<file path="config.mk">
export PLATFORM = ihp-sg13g2
export DESIGN_NAME = ser9_parity_rx
export DESIGN_NICKNAME = d
export VERILOG_FILES = /design/src/rtl/ser9_parity_rx_pkg.sv /design/src/rtl/ser9_baud_gen.sv /design/src/rtl/ser9_xor9_tree.sv /design/src/rtl/ser9_parity_rx.sv
export SDC_FILE = /design/constraint.sdc
export NUM_CORES = 1
export LEC_CHECK = 0
export ABC_CLOCK_PERIOD_IN_PS = 1350
export BUFFER_PORTS_ARGS = -buffer_cell sg13g2_buf_2
export CORE_UTILIZATION = 49
export DETAILED_ROUTE_END_ITERATION = 7
export PLACE_DENSITY = 0.73
export SYNTH_ARGS = -nofsm -noshare
export SYNTH_HDL_FRONTEND = slang
export SYNTH_SLANG_ARGS = --single-unit
</file>
<file path="constraint.sdc">
create_clock -name clk -period 1.35 [get_ports clk]
set_clock_uncertainty 0.1 [all_clocks]
set_input_delay 0.135 -clock clk [delete_from_list [all_inputs] [get_ports clk]]
set_output_delay 0.135 -clock clk [all_outputs]
set_load 0.01 [all_outputs]
</file>
<file path="src/rtl/ser9_parity_rx_pkg.sv">
// Shared types and constants for the ser9 parity serial receiver.
// FSM encoding is 3 bits wide; a frame is start + 8 data + parity + stop.
package ser9_parity_rx_pkg;

    typedef enum logic [2:0] {
        ST_IDLE   = 3'd0,
        ST_START  = 3'd1,
        ST_DATA   = 3'd2,
        ST_PARITY = 3'd3,
        ST_STOP   = 3'd4
    } rx_state_e;

    localparam int FRAME_BITS = 11;
    localparam int DATA_BITS  = 8;

endpackage

</file>
<file path="src/rtl/ser9_baud_gen.sv">
// Free-running bit-period counter with synchronous clear.
// mid_tick marks half a bit after a clear, bit_tick marks each full bit period.
module ser9_baud_gen #(
    parameter int CLKS_PER_BIT = 16
) (
    input  logic clk,
    input  logic rst,
    input  logic clr_i,
    output logic mid_tick_o,
    output logic bit_tick_o
);

    localparam int W = $clog2(CLKS_PER_BIT);
    localparam logic [W-1:0] MID_CNT = W'(CLKS_PER_BIT / 2 - 1);
    localparam logic [W-1:0] BIT_CNT = W'(CLKS_PER_BIT - 1);

    logic [W-1:0] cnt_q, cnt_d;

    always_comb begin
        cnt_d = cnt_q + W'(1);
        if (clr_i || cnt_q == BIT_CNT) cnt_d = '0;
    end

    always_ff @(posedge clk) begin
        if (rst) cnt_q <= '0;
        else     cnt_q <= cnt_d;
    end

    assign mid_tick_o = (cnt_q == MID_CNT);
    assign bit_tick_o = (cnt_q == BIT_CNT);

endmodule

</file>
<file path="src/rtl/ser9_xor9_tree.sv">
// 9-input XOR reduction tree: three 3-input XORs folded by a final 3-input XOR.
module ser9_xor9_tree (
    input  logic [8:0] a,
    output logic       y
);

    logic [2:0] lvl1;

    assign lvl1[0] = a[0] ^ a[1] ^ a[2];
    assign lvl1[1] = a[3] ^ a[4] ^ a[5];
    assign lvl1[2] = a[6] ^ a[7] ^ a[8];
    assign y       = lvl1[0] ^ lvl1[1] ^ lvl1[2];

endmodule

</file>
<file path="src/rtl/ser9_parity_rx.sv">
// Serial frame receiver: deserialises {parity, data} into the XOR tree and
// presents the byte with parity/framing/overrun flags on a valid/ready port.
module ser9_parity_rx
    import ser9_parity_rx_pkg::*;
#(
    parameter int CLKS_PER_BIT = 16,
    parameter bit ODD_PARITY   = 1'b1,
    parameter int ERR_CNT_W    = 8
) (
    input  logic                 clk,
    input  logic                 rst,
    input  logic                 rxd,
    output logic [7:0]           rx_data,
    output logic                 rx_valid,
    input  logic                 rx_ready,
    output logic                 par_err,
    output logic                 frm_err,
    output logic                 ovr_err,
    output logic [ERR_CNT_W-1:0] err_count
);

    logic sync1_q, sync2_q, rxd_s;
    rx_state_e state_q, state_d;
    logic [2:0] bit_cnt_q, bit_cnt_d;
    logic [8:0] shift_q, shift_d;
    logic [7:0] data_q, data_d;
    logic valid_q, valid_d, perr_q, perr_d, ferr_q, ferr_d, ovr_q, ovr_d;
    logic [ERR_CNT_W-1:0] cnt_q, cnt_d;
    logic baud_clr, mid_tick, bit_tick, commit, xor_y, par_bad, cnt_inc;

    assign rxd_s = sync2_q;

    ser9_baud_gen #(.CLKS_PER_BIT(CLKS_PER_BIT)) u_baud (
        .clk        (clk),
        .rst        (rst),
        .clr_i      (baud_clr),
        .mid_tick_o (mid_tick),
        .bit_tick_o (bit_tick)
    );

    ser9_xor9_tree u_xor (
        .a (shift_q),
        .y (xor_y)
    );

    assign par_bad = (xor_y != ODD_PARITY);

    always_comb begin
        state_d   = state_q;
        bit_cnt_d = bit_cnt_q;
        shift_d   = shift_q;
        baud_clr  = 1'b0;
        commit    = 1'b0;
        case (state_q)
            ST_IDLE: if (!rxd_s) begin
                state_d  = ST_START;
                baud_clr = 1'b1;
            end
            // Re-clearing at mid-start aligns every later bit_tick to mid-bit.
            ST_START: if (mid_tick) begin
                if (rxd_s) begin
                    state_d = ST_IDLE;
                end else begin
                    state_d   = ST_DATA;
                    baud_clr  = 1'b1;
                    bit_cnt_d = '0;
                end
            end
            ST_DATA: if (bit_tick) begin
                shift_d   = {rxd_s, shift_q[8:1]};
                bit_cnt_d = bit_cnt_q + 3'd1;
                if (bit_cnt_q == 3'(DATA_BITS - 1)) state_d = ST_PARITY;
            end
            ST_PARITY: if (bit_tick) begin
                shift_d = {rxd_s, shift_q[8:1]};
                state_d = ST_STOP;
            end
            ST_STOP: if (bit_tick) begin
                commit  = 1'b1;
                state_d = ST_IDLE;
            end
            default: state_d = ST_IDLE;
        endcase
    end

    always_comb begin
        data_d  = data_q;
        valid_d = valid_q;
        perr_d  = perr_q;
        ferr_d  = ferr_q;
        ovr_d   = 1'b0;
        cnt_inc = 1'b0;
        if (valid_q && rx_ready) valid_d = 1'b0;
        // A commit on the accept edge wins over the clear above.
        if (commit) begin
            if (!valid_q || rx_ready) begin
                data_d  = shift_q[7:0];
                perr_d  = par_bad;
                ferr_d  = ~rxd_s;
                valid_d = 1'b1;
                cnt_inc = par_bad | ~rxd_s;
            end else begin
                ovr_d   = 1'b1;
                cnt_inc = 1'b1;
            end
        end
        cnt_d = (cnt_inc && cnt_q != '1) ? cnt_q + ERR_CNT_W'(1) : cnt_q;
    end

    always_ff @(posedge clk) begin
        if (rst) begin
            sync1_q   <= 1'b1;
            sync2_q   <= 1'b1;
            state_q   <= ST_IDLE;
            bit_cnt_q <= '0;
            shift_q   <= '0;
            data_q    <= '0;
            valid_q   <= 1'b0;
            perr_q    <= 1'b0;
            ferr_q    <= 1'b0;
            ovr_q     <= 1'b0;
            cnt_q     <= '0;
        end else begin
            sync1_q   <= rxd;
            sync2_q   <= sync1_q;
            state_q   <= state_d;
            bit_cnt_q <= bit_cnt_d;
            shift_q   <= shift_d;
            data_q    <= data_d;
            valid_q   <= valid_d;
            perr_q    <= perr_d;
            ferr_q    <= ferr_d;
            ovr_q     <= ovr_d;
            cnt_q     <= cnt_d;
        end
    end

    assign rx_data   = data_q;
    assign rx_valid  = valid_q;
    assign par_err   = perr_q;
    assign frm_err   = ferr_q;
    assign ovr_err   = ovr_q;
    assign err_count = cnt_q;

endmodule
</file>
# ---- Word-level counts from Yosys, hierarchy flattened
# Index checks and enable logic that the tools add are counted.
dict set report totals {
  ram_bits 0
  wordCells 79
  romBits 0
  regBits 41
  output_inout_bits 20
  mem_count 0
  latch_bits 0
}
dict set report op_classes {
  div 0
  n_addsub 3
  multipliers 0
  n_eq_ne 15
  bitwise 12
  reduce_logical 14
  shifts 0
  n_lt_le_gt_ge 0
  mux 23
}
# op count
set op_table {}
lappend op_table {{$mux 3} 9}
lappend op_table {{$pmux 3 s5} 1}
lappend op_table {{$ne 2x2->1 const B} 7}
lappend op_table {{$mux 1} 10}
lappend op_table {{$add 8x1->8 const B} 1}
lappend op_table {{$ne 8x8->1 const B} 1}
lappend op_table {{$xor 1x1->1} 8}
lappend op_table {{$eq 3x2->1 const B} 2}
lappend op_table {{$eq 3x3->1 const B} 2}
lappend op_table {{$pmux 3 s2} 1}
lappend op_table {{$reduce_and 6->1} 1}
lappend op_table {{$reduce_or 2->1} 3}
lappend op_table {{$add 4x1->4 const B} 1}
lappend op_table {{$eq 4x3->1 const B} 1}
lappend op_table {{$eq 4x4->1 const B} 1}
lappend op_table {{$reduce_and 2->1} 2}
lappend op_table {{$reduce_and 4->1} 1}
lappend op_table {{$add 3x1->3 const B} 1}
lappend op_table {{$eq 3x1->1 const B} 1}
lappend op_table {{$logic_not 3->1} 1}
lappend op_table {{$not 1->1} 3}
lappend op_table {{$logic_and 1x1->1} 2}
lappend op_table {{$logic_or 1x1->1} 2}
lappend op_table {{$mux 2} 1}
lappend op_table {{4 further kinds} 4}

# ---- Longest topological paths before layout
# Gate-level depths: netlist of run 1.
dict set report logic_depth {
  ltp_word 9
  depth_mapped 7
}

# ---- Cells and area by module
# From an unflattened synthesis of run 1, not the netlist that was laid out.
dict set report hier_totals {
  cells_unflattened 216
  area_unflattened_um2 3639.6
}
# mod cells_per_inst instances area_each_um2
set modules_own_cells {}
lappend modules_own_cells {ser9_parity_rx 191 1 3196.9}
lappend modules_own_cells {ser9_baud_gen 17 1 326.6}
lappend modules_own_cells {ser9_xor9_tree 8 1 116.1}

# ---- Worst setup path before layout of run 1
# No wires, ideal clock.
dict set report synth_timing {
  kind {flip-flop to flip-flop}
  start {register u_baud.cnt_q[3]}
  end {register cnt_q[3] (netlist: err_count[3])}
  period_less_slack_ns 1.470
  path_buffers 1
  path_slack_ns -0.120
  stages_incl_launch_ff 8
  arrival_ns 1.244
  path_cell_list {dfrbpq_1 nand4_1 or4_1 buf_4 a21oi_2 nand4_1 or3_1 a21oi_1}
}
dict set report synth_between {
  elab_chain_len 5
}
# item line
set synth_rtl {}
lappend synth_rtl {{from (decl)} ser9_baud_gen.sv:17} ;# logic [W-1:0] cnt_q, cnt_d;
lappend synth_rtl {{from (signal assigned)} ser9_baud_gen.sv:26} ;# else cnt_q <= cnt_d;
lappend synth_rtl {{$eq 4x4->1} ser9_baud_gen.sv:30} ;# assign bit_tick_o = (cnt_q == BIT_CNT);
lappend synth_rtl {{$mux 1} ser9_parity_rx.sv:78} ;# ST_STOP: if (bit_tick) begin
lappend synth_rtl {{$mux 1} ser9_parity_rx.sv:54} ;# case (state_q)
lappend synth_rtl {{$mux 1} ser9_parity_rx.sv:95} ;# if (commit) begin
lappend synth_rtl {{$logic_and 1x1->1} ser9_parity_rx.sv:107} ;# cnt_d = (cnt_inc && cnt_q != '1) ? cnt_q + ERR_CNT_W'(1) : cnt_q;
lappend synth_rtl {{to (signal assigned)} ser9_parity_rx.sv:134} ;# cnt_q <= cnt_d;
lappend synth_rtl {{to (decl)} ser9_parity_rx.sv:28} ;# logic [ERR_CNT_W-1:0] cnt_q, cnt_d;
# Every way passes these cells.
# A chain may end at the register's enable or synchronous reset.

# ---- Worst setup path after layout of run 1
dict set report layout_timing {
  start {register shift_q[5]}
  end {register cnt_q[3] (netlist: err_count[3])}
}
dict set report layout_between {
  elab_chain_len 8
}
# item line
set layout_rtl {}
lappend layout_rtl {{from (decl)} ser9_parity_rx.sv:25} ;# logic [8:0] shift_q, shift_d;
lappend layout_rtl {{from (signal assigned)} ser9_parity_rx.sv:128} ;# shift_q <= shift_d;
lappend layout_rtl {{$xor 1x1->1} ser9_xor9_tree.sv:10} ;# assign lvl1[1] = a[3] ^ a[4] ^ a[5];
lappend layout_rtl {{$xor 1x1->1 (2 in series)} ser9_xor9_tree.sv:12} ;# assign y = lvl1[0] ^ lvl1[1] ^ lvl1[2];
lappend layout_rtl {{$not 1->1} ser9_parity_rx.sv:46} ;# assign par_bad = (xor_y != ODD_PARITY);
lappend layout_rtl {{$or 1x1->1} ser9_parity_rx.sv:101} ;# cnt_inc = par_bad | ~rxd_s;
lappend layout_rtl {{$mux 1} ser9_parity_rx.sv:96} ;# if (!valid_q || rx_ready) begin
lappend layout_rtl {{$mux 1} ser9_parity_rx.sv:95}
lappend layout_rtl {{$logic_and 1x1->1} ser9_parity_rx.sv:107}
# Every way passes these cells.

==> results.py, run 1 <==
metrics = {
    "status": {
        "status": "complete, but fails checks",
        "violations": "negative setup slack",
    },
    "sta": {
        "min_period_over_period_pct": 102,
        "setup_viol": 4,
        "hold_viol": 0,
        "drv_fanout": 0,
        "fmax_mhz": 723,
        "period_needed_ns": 1.38,
        "slew_headroom_pct": 89.7,
        "slew_violations": 0,
        "tightestPinTransition_ns": 0.258,
        "rsz0062_at_grt": "true",
        "fin_ws_ns": -0.0328,
    },
    "worst_setup_path": {
        "path_cells": "xnor2_1 -> xnor2_1 -> xnor2_1 -> mux2_2 -> buf_2 -> or3_1 -> a21oi_1",
        "cp_common_cell": "xnor2_1",
        "reg2reg_from": "shift_q[5]$_SDFFE_PP0P_",
        "critPathSlowestCell": "mux2_2",
        "worstPathMaxFanout": 6,
        "critical_path_class": "reg -> reg",
        "rrSetupSlack_ns": -0.03,
        "rr_worst_depth": 7,
        "cp-end-kind": "flop",
        "cp-start-kind": "flop",
        "worstPathArrival_ns": 1.39,
        "critPathRequiredTime_ns": 1.35,
        "timing.rr.end": "err_count[3]$_SDFFE_PP0P_",
        "critPathMaxStageDelay_ns": 0.26,
    },
    "place": {
        "post-place-ws_ns": -0.00670,
        "io_buffers": 23,
        "post-dp-hpwl_um": 4640,
        "gp_congestion": 0.449,
    },
    "grt": {
        "antenna_found_initial": 0,
        "first_global_vias": 1762,
        "grt_usage_pct": 6.11,
        "grt-ovfl-total": 0,
        "grt_pass1_wl_um": 10100,
        "grt_max_degree": 9,
    },
    "die": {
        "die_y_um": 122,
        "well_tap_count": 0,
        "core_area_um2": 7190,
        "dieArea_um2": 14900,
        "rows": 22,
        "io-pin-count": 24,
        "start_util_pct": 51.5,
        "die_w_um": 122,
    },
    "synth": {
        "yosys_warnings": 1,
        "yosys_most_used_dff": "dfrbpq_1",
        "synthesis.area_um2": 3700,
        "yosys.area.top_type": "dfrbpq_1",
        "synthTopCellsByCount": "nand2_1 (42), dfrbpq_1 (41), a21oi_1 (29), nor2_1 (15)",
        "postSynthCellCount": 223,
        "ys_ff_latch": 41,
        "synth_seq_area_share_pct": 54.2,
        "synth_top_area_share_pct": 54.2,
        "avgSynthCellArea_um2": 16.6,
        "synth_area_leaders": "dfrbpq_1 (54%), nand2_1 (8.2%), a21oi_1 (7.1%)",
        "synth.distinct_cells": 29,
        "yosysMostFrequentCell": "nand2_1",
    },
    "route": {
        "drt-pass1-iter-count": 4,
        "drtAntennaViolNets": 0,
        "wl_per_cell_um": 18.7,
        "drc_errors": 0,
        "vias": 1745,
        "first_iter_violations": 84,
        "wl_um": 6220,
        "vias_per_cell": 5.24,
    },
    "job": {
        "maxCapViolCount": 0,
    },
    "finish": {
        "utilization_pct": 66.0,
        "antennaDiodeCount": 0,
        "fin_nets": 332,
        "areaGrowthSynthToFinish_pct": 28.0,
        "drive_gt1_share_pct": 18.3,
    },
    "power_and_ir_drop": {
        "power.static_leakage_uw": 0.173,
        "powerDensity_nw_per_um2": 480,
        "ir_worst_vdd_v": 0.00351,
    },
    "hold_path": {
        "hold_start": "rx_ready",
        "hold_depth": 4,
        "worstHoldPathType": "in -> reg",
        "whs_endpoint": "ovr_err$_SDFF_PP0_",
    },
    "cts": {
        "tritoncts": "done",
        "numCtsBuffers": 9,
        "clk-insertion-delay-late_ns": 0.23,
        "clk_path_buf_depth": 2,
        "cts_root_buf": "buf_4",
        "htreeDepth": 3,
        "path_clk_slew_ns": 0.05,
        "cts.sinks": 41,
    },
}
-- logic make-up after synthesis --
family	share of synthesized area, %
AOI/OAI and AO/OA	11.1
xor gates and xnor gates	4.70
buffers and inverters	3.23
DFF	54.2
muxes	1.47
other	0.196
and+or+nand+nor	25.0
-- registers in the layout, indices dropped and copies added, names as in the netlist --
register	count
shift_q	9
err_count	8
rx_data	8
u_baud.cnt_q	4
bit_cnt_q	3
state_q	3
frm_err	1
ovr_err	1
par_err	1
rx_valid	1
rxd_s	1
sync1_q	1
-- worst max-delay path, delay by kind of cell, from the launching register on --
kind                   cells  cell delay, ns
AO/OA/AOI/OAI              1            0.07
AND/OR/NAND/NOR            1            0.13
buffers and inverters      1            0.11
multiplexers               1            0.26
flip-flops                 1            0.19
XOR/XNOR                   3            0.40
-- final cells by class --
| class | count | area [um2] |
|---|---|---|
| clock inverter | 7 | 38.1 |
| clock buffer | 9 | 131 |
| timing repair buffer | 65 | 604 |
| fill | 370 | 2450 |
| sequential | 41 | 2020 |
| inverter | 6 | 32.7 |
| tie | 41 | 298 |
| multi-input combinational | 164 | 1610 |
-- power breakdown --
| part | internal [uW] | switching [uW] | total [uW] |
|---|---|---|---|
| combinational | 23.5 | 47.6 | 71.1 |
| clock | 260 | 286 | 546 |
| sequential | 1650 | 4.69 | 1660 |
| total | 1930 | 338 | 2270 |
-- how the worst max path moves through the flow --
stage / start / to / slack [ns] / cells after the start
after detailed placement: shift_q[7]$_SDFFE_PP0P_ / err_count[5]$_SDFFE_PP0P_ / -0.007 / 7
after global routing: shift_q[6]$_SDFFE_PP0P_ / err_count[3]$_SDFFE_PP0P_ / -0.10 / 7
after CTS: shift_q[5]$_SDFFE_PP0P_ / err_count[5]$_SDFFE_PP0P_ / 0.007 / 7
after global placement: shift_q[3]$_SDFFE_PP0P_ / err_count[1]$_SDFFE_PP0P_ / 0.02 / 7
after floorplan: u_baud.cnt_q[2]$_SDFF_PP0_ / err_count[3]$_SDFFE_PP0P_ / -0.07 / 7
final: shift_q[5]$_SDFFE_PP0P_ / err_count[3]$_SDFFE_PP0P_ / -0.03 / 7
-- cell usage in the layout (no fill, tap or decap), drive strengths merged --
master	synthesis	layout
a21oi	30	30
and4	3	3
or4	3	3
and3	2	2
dfrbpq	41	41
nand3b	2	2
nor2	15	15
nor3	8	8
xnor2	9	9
nand4	2	2
nor4	2	2
buf	11	72
inv	6	13
mux2	3	3
dlygate4sd3	0	2
xor2	3	3
a22oi	4	4
nand2b	5	5
tiehi	1	41
nand2	42	42
o21ai	10	10
and2	3	3
nand3	5	5
nor2b	5	5
or2	3	3
or3	5	5
-- stage by stage --
stage,cell area (um2),power [uW],TNS (ns),std cells,hold WS (ns)
5_1_grt,4740,2340,-0.661,333,0.154
2_1_floorplan,4020,1720,-0.142,263,0.140
3_5_place_dp,4370,1740,-0.00670,307,0.176
3_3_place_gp,4370,1740,0,307,0.172
4_1_cts,4580,2290,0,325,0.118
6_report,4740,2270,-0.0849,333,0.140
-- what timing repair did --
action | 4_1_cts | 5_1_grt
hold buffers | 2 | 0
hold endpoints to repair | 2 | 0
setup buffers | 0 | 8
pin swaps | 0 | 15
resized for setup | 1 | 23
setup endpoints to repair | 4 | 19
-- routing by layer --
layer | up-vias | wire length (um) | track usage [%]
Metal3 | 24 | 2470 | 9.26
Metal1 | 964 | - | -
Metal4 | 2 | 84 | 0
Metal5 | - | 1 | 0
Metal2 | 755 | 3670 | 16.0
No activity file was read; power rests on OpenSTA's default activity.
==> inputs of run 2 (changes only) <==
--- a/config.mk
+++ b/config.mk
@@ -7,6 +7,7 @@
 export LEC_CHECK = 0
 export ABC_CLOCK_PERIOD_IN_PS = 1350
 export BUFFER_PORTS_ARGS = -buffer_cell sg13g2_buf_2
+export CORE_MARGIN = 17
 export CORE_UTILIZATION = 49
 export DETAILED_ROUTE_END_ITERATION = 7
 export PLACE_DENSITY = 0.73
==> results.py, run 2 (synthesis results as in run 1) <==
metrics = {
    "sta": {
        "hold_viol": 0,
        "tightestPinTransition_ns": 0.285,
        "tns_ns": 0,
        "slew_headroom_pct": 88.6,
        "drv_fanout": 0,
        "slew_violations": 0,
        "min_period_over_period_pct": 98.5,
        "period_needed_ns": 1.33,
        "fmax_mhz": 752,
        "rsz0062_at_grt": "true",
        "setup_viol": 0,
    },
    "die": {
        "core_area_um2": 7190,
        "dieArea_um2": 14600,
        "well_tap_count": 0,
        "die_y_um": 121,
        "die_w_um": 121,
        "rows": 22,
        "start_util_pct": 51.5,
        "io-pin-count": 24,
    },
    "worst_setup_path": {
        "rr_worst_depth": 6,
        "worstPathMaxFanout": 8,
        "critical_path_class": "reg -> reg",
        "cp-end-kind": "flop",
        "reg2reg_from": "shift_q[3]$_SDFFE_PP0P_",
        "worstPathArrival_ns": 1.33,
        "critPathRequiredTime_ns": 1.35,
        "timing.rr.end": "err_count[5]$_SDFFE_PP0P_",
        "rrSetupSlack_ns": 0.02,
        "startpoint": "shift_q[3]$_SDFFE_PP0P_",
        "crit_path_end": "err_count[5]$_SDFFE_PP0P_",
        "cp-start-kind": "flop",
    },
    "power_and_ir_drop": {
        "p_int_uw": 1930,
        "p_clk_share_pct": 24.0,
        "ir_worst_vdd_v": 0.00364,
        "power_uw": 2270,
        "combPwrFrac_pct": 3.0,
        "power.switching_uw": 336,
        "switching_share_pct": 14.8,
        "powerDensity_nw_per_um2": 493,
        "power.static_leakage_uw": 0.180,
        "pwr-share-seq_pct": 73.0,
    },
    "finish": {
        "areaGrowthSynthToFinish_pct": 24.2,
        "final_common_cell": "nand2_1",
        "drive_gt1_share_pct": 15.3,
        "largest_register_ffs": 9,
        "final_cell_mix": "nand2_1 (42), tiehi (41), dfrbpq_1 (36), buf_2 (31), a21oi_1 (29)",
        "largest_register": "shift_q",
        "fin_nets": 325,
        "antennaDiodeCount": 0,
    },
    "cts": {
        "path_clk_slew_ns": 0.04,
        "tritoncts": "done",
        "clk_path_buf_depth": 2,
        "cts_root_buf": "buf_4",
        "clk-insertion-delay-late_ns": 0.23,
        "numCtsBuffers": 9,
        "htreeDepth": 3,
        "cts.sinks": 41,
    },
    "grt": {
        "grt_pass1_wl_um": 9890,
        "grt_max_degree": 9,
        "grt_usage_pct": 6.17,
        "first_global_vias": 1653,
        "grt-ovfl-total": 0,
        "antenna_found_initial": 0,
    },
    "route": {
        "wl_per_cell_um": 18.2,
        "drt-pass1-iter-count": 4,
        "drtAntennaViolNets": 0,
        "wl_um": 5950,
        "drc_errors": 0,
        "first_iter_violations": 84,
        "vias_per_cell": 5.21,
        "vias": 1697,
    },
    "hold_path": {
        "hold_start": "rx_ready",
        "worstHoldPathType": "in -> reg",
    },
    "job": {
        "maxCapViolCount": 0,
    },
    "status": {
        "status": "finished, final reports clean",
    },
    "place": {
        "post-dp-hpwl_um": 4460,
        "io_buffers": 23,
        "gp_congestion": 0.448,
    },
}
==> run 2: final cells by class <==
class	count	area, um2
clock buffer	9	131
clock inverter	7	38.1
inverter	6	32.7
multi-input combinational	164	1570
timing repair buffer	58	512
fill	372	2590
tie	41	298
sequential	41	2020
==> run 2: power by group through the flow <==
stage               registers, uW  logic (uW)  clock network (uW)
finish                       1660        68.3                 544
global route                 1660        77.6                 615
CTS                          1660        66.0                 565
detailed placement           1680        62.1                   0
global placement             1680        60.1                   0
floorplan                    1680        44.3                   0
==> run 2: worst min path at each step <==
stage,to,slack [ns],cells past startpoint
after detailed placement,rxd_s$_SDFF_PP1_,0.17,1
after floorplan,sync1_q$_SDFF_PP1_,0.14,1
after global placement,rxd_s$_SDFF_PP1_,0.17,1
final,ovr_err$_SDFF_PP0_,0.14,4
after global routing,ovr_err$_SDFF_PP0_,0.11,4
after CTS,ovr_err$_SDFF_PP0_,0.12,4
==> run 2: layer usage <==
layer | vias up | track usage [%] | wire length [um]
Metal1 | 950 | - | -
Metal2 | 714 | 16.9 | 3350
Metal3 | 33 | 8.74 | 2490
Metal4 | 0 | 0 | 104
Metal5 | - | 0 | 0
==> run 2: per-stage QoR <==
stage	utilization, %	area (um2)	hold WS [ns]	instances	setup WS [ns]
5_1_grt	64.0	4600	0.113	326	-0.0530
6_report	64.0	4600	0.136	326	0.0201
2_1_floorplan	-	4020	0.140	263	-0.0694
3_5_place_dp	60.5	4340	0.174	303	0.00215
3_3_place_gp	60.5	4340	0.171	303	0.0490
4_1_cts	63.4	4550	0.122	322	0.00818
==> run 2: timing repair <==
action                                  4_1_cts  5_1_grt
gates cloned                                  0        0
hold endpoints to repair                      3        0
resized for setup                             0        9
setup buffers                                 1        4
endpoints found under the setup margin        4       23
hold buffers                                  2        0
pin swaps                                     1       11
==> run 2: worst max-delay path, cell delays in order (launching register included) <==
cell      delay, ns
dfrbpq_1       0.19
xnor2_1        0.10
xnor2_1        0.11
xnor2_1        0.15
mux2_2         0.27
or4_1          0.20
a21oi_1        0.07
==> inputs of run 3 (changes only) <==
--- a/config.mk
+++ b/config.mk
@@ -11,6 +11,7 @@
 export CORE_UTILIZATION = 49
 export DETAILED_ROUTE_END_ITERATION = 7
 export PLACE_DENSITY = 0.73
+export SETUP_SLACK_MARGIN = 0.15
 export SYNTH_ARGS = -nofsm -noshare
 export SYNTH_HDL_FRONTEND = slang
 export SYNTH_SLANG_ARGS = --single-unit
==> constraint.sdc (replaced) <==
create_clock -name clk -period 1.35 [get_ports clk]
set_clock_uncertainty 0.1 [all_clocks]
set_input_delay 0.3375 -clock clk [delete_from_list [all_inputs] [get_ports clk]]
set_output_delay 0.3375 -clock clk [all_outputs]
set_load 0.01 [all_outputs]
==> results.py, run 3 (synthesis results as in run 1) <==
metrics = {
    "sta": {
        "tightestPinTransition_ns": 0.277,
        "min_period_over_period_pct": 98.2,
        "fmax_mhz": 754,
        "drv_fanout": 0,
        "hold_viol": 0,
        "rsz0062_at_grt": "true",
        "whs_ns": 0.176,
        "slew_headroom_pct": 89.0,
        "period_needed_ns": 1.33,
        "slew_violations": 0,
        "setup_viol": 0,
    },
    "route": {
        "drtAntennaViolNets": 0,
        "first_iter_violations": 53,
        "wl_per_cell_um": 18.9,
        "drt-pass1-iter-count": 4,
        "vias": 1760,
        "drc_errors": 0,
        "vias_per_cell": 5.24,
        "wl_um": 6350,
    },
    "worst_setup_path": {
        "critPathMaxStageDelay_ns": 0.21,
        "critical_path_class": "reg -> reg",
        "path_cells": "xnor2_1 -> xnor2_1 -> xnor2_1 -> mux2_1 -> buf_4 -> or4_1 -> a21oi_1",
        "rrSetupSlack_ns": 0.02,
        "worstPathArrival_ns": 1.33,
        "cp_common_cell": "xnor2_1",
        "critPathRequiredTime_ns": 1.35,
        "cp-end-kind": "flop",
        "cp-start-kind": "flop",
        "worstPathMaxFanout": 8,
        "critPathSlowestCell": "mux2_1",
    },
    "grt": {
        "grt_pass1_wl_um": 10300,
        "grt_max_degree": 9,
        "grt_usage_pct": 6.36,
        "antenna_found_initial": 0,
        "grt-ovfl-total": 0,
        "first_global_vias": 1732,
    },
    "hold_path": {
        "worstHoldPathType": "in -> reg",
    },
    "place": {
        "io_buffers": 23,
        "post-dp-hpwl_um": 4620,
        "placed_area_um2": 4410,
        "place_inst": 308,
        "gp_congestion": 0.450,
    },
    "finish": {
        "largest_register_ffs": 9,
        "final_common_cell": "tiehi",
        "drive_gt1_share_pct": 24.4,
        "fin_nets": 335,
        "final_cell_mix": "tiehi (41), nand2_1 (34), buf_1 (33), dfrbpq_1 (32), buf_2 (31)",
        "nFillCells": 385,
        "areaGrowthSynthToFinish_pct": 30.1,
        "largest_register": "shift_q",
        "fin_area_um2": 4820,
        "utilization_pct": 67.0,
        "final_cells": 336,
        "antennaDiodeCount": 0,
    },
    "cts": {
        "path_clk_slew_ns": 0.04,
        "cts_root_buf": "buf_4",
        "ctsHoldBuffers": 0,
        "numCtsBuffers": 9,
        "htreeDepth": 3,
        "cts.sinks": 41,
        "clk_path_buf_depth": 2,
        "clk-insertion-delay-late_ns": 0.23,
        "tritoncts": "done",
    },
    "die": {
        "die_w_um": 121,
        "io-pin-count": 24,
        "dieArea_um2": 14600,
        "well_tap_count": 0,
        "die_y_um": 121,
        "start_util_pct": 51.5,
        "core_area_um2": 7190,
        "rows": 22,
    },
    "status": {
        "status": "finished, final reports clean",
    },
    "job": {
        "maxCapViolCount": 0,
    },
    "power_and_ir_drop": {
        "power.static_leakage_uw": 0.167,
        "ir_worst_vdd_v": 0.00759,
        "power_uw": 2270,
        "powerDensity_nw_per_um2": 472,
    },
}
run 3: cell types whose count changed in the layout (fill, tap and decap cells not counted), sizes merged:
cell	before	now
dlygate4sd3	2	0
buf	65	77
run 3: worst paths after layout:
| check | start | to | cells past startpoint |
|---|---|---|---|
| max reg2reg | shift_q[5]$_SDFFE_PP0P_ | err_count[5]$_SDFFE_PP0P_ | 7 |
| max | shift_q[5]$_SDFFE_PP0P_ | err_count[5]$_SDFFE_PP0P_ | 7 |
| min reg2reg | sync1_q$_SDFF_PP1_ | rxd_s$_SDFF_PP1_ | 1 |
| min | rxd | sync1_q$_SDFF_PP1_ | 2 |
run 3: what timing repair did:
item / 4_1_cts / 5_1_grt
resized for setup: 23 / 12
pin swaps: 22 / 5
setup endpoints to repair: 19 / 29
setup buffers: 10 / 2
run 3: cell type report:
type                            count  area (um2)  area share (%)
Inverter                            6        32.7           0.678
Clock buffer                        9         131            2.71
Timing Repair Buffer               68         606            12.6
Multi-Input combinational cell    164        1690            35.0
Clock inverter                      7        38.1           0.791
Tie cell                           41         298            6.18
Sequential cell                    41        2020            42.0
run 3: worst max-delay path, delay by kind of cell, from the launching register on:
family	cells	cell delay (ns)
muxes	1	0.21
buffers and inverters	1	0.11
DFF	1	0.20
AOI/OAI and AO/OA	1	0.08
and+or+nand+nor	1	0.16
xor gates and xnor gates	3	0.36
run 3: layer usage:
layer   global-route usage (%)  vias up  wire length, um
Metal5                       0        -                0
Metal3                    9.17       23             2490
Metal1                       -      969                -
Metal2                    17.2      768             3750
Metal4                       0        0              104
run 3: stage by stage:
stage               setup TNS [ns]  worst slack (ns)
detailed placement        -0.00160          -0.00160
CTS                              0            0.0267
global route                -0.143           -0.0579
floorplan                   -0.142           -0.0694
global placement                 0            0.0226
finish                           0            0.0244
run 3: power by group:
group          switching [uW]  internal, uW
Combinational            49.9          23.3
Sequential               5.24          1650
Clock                     283           260
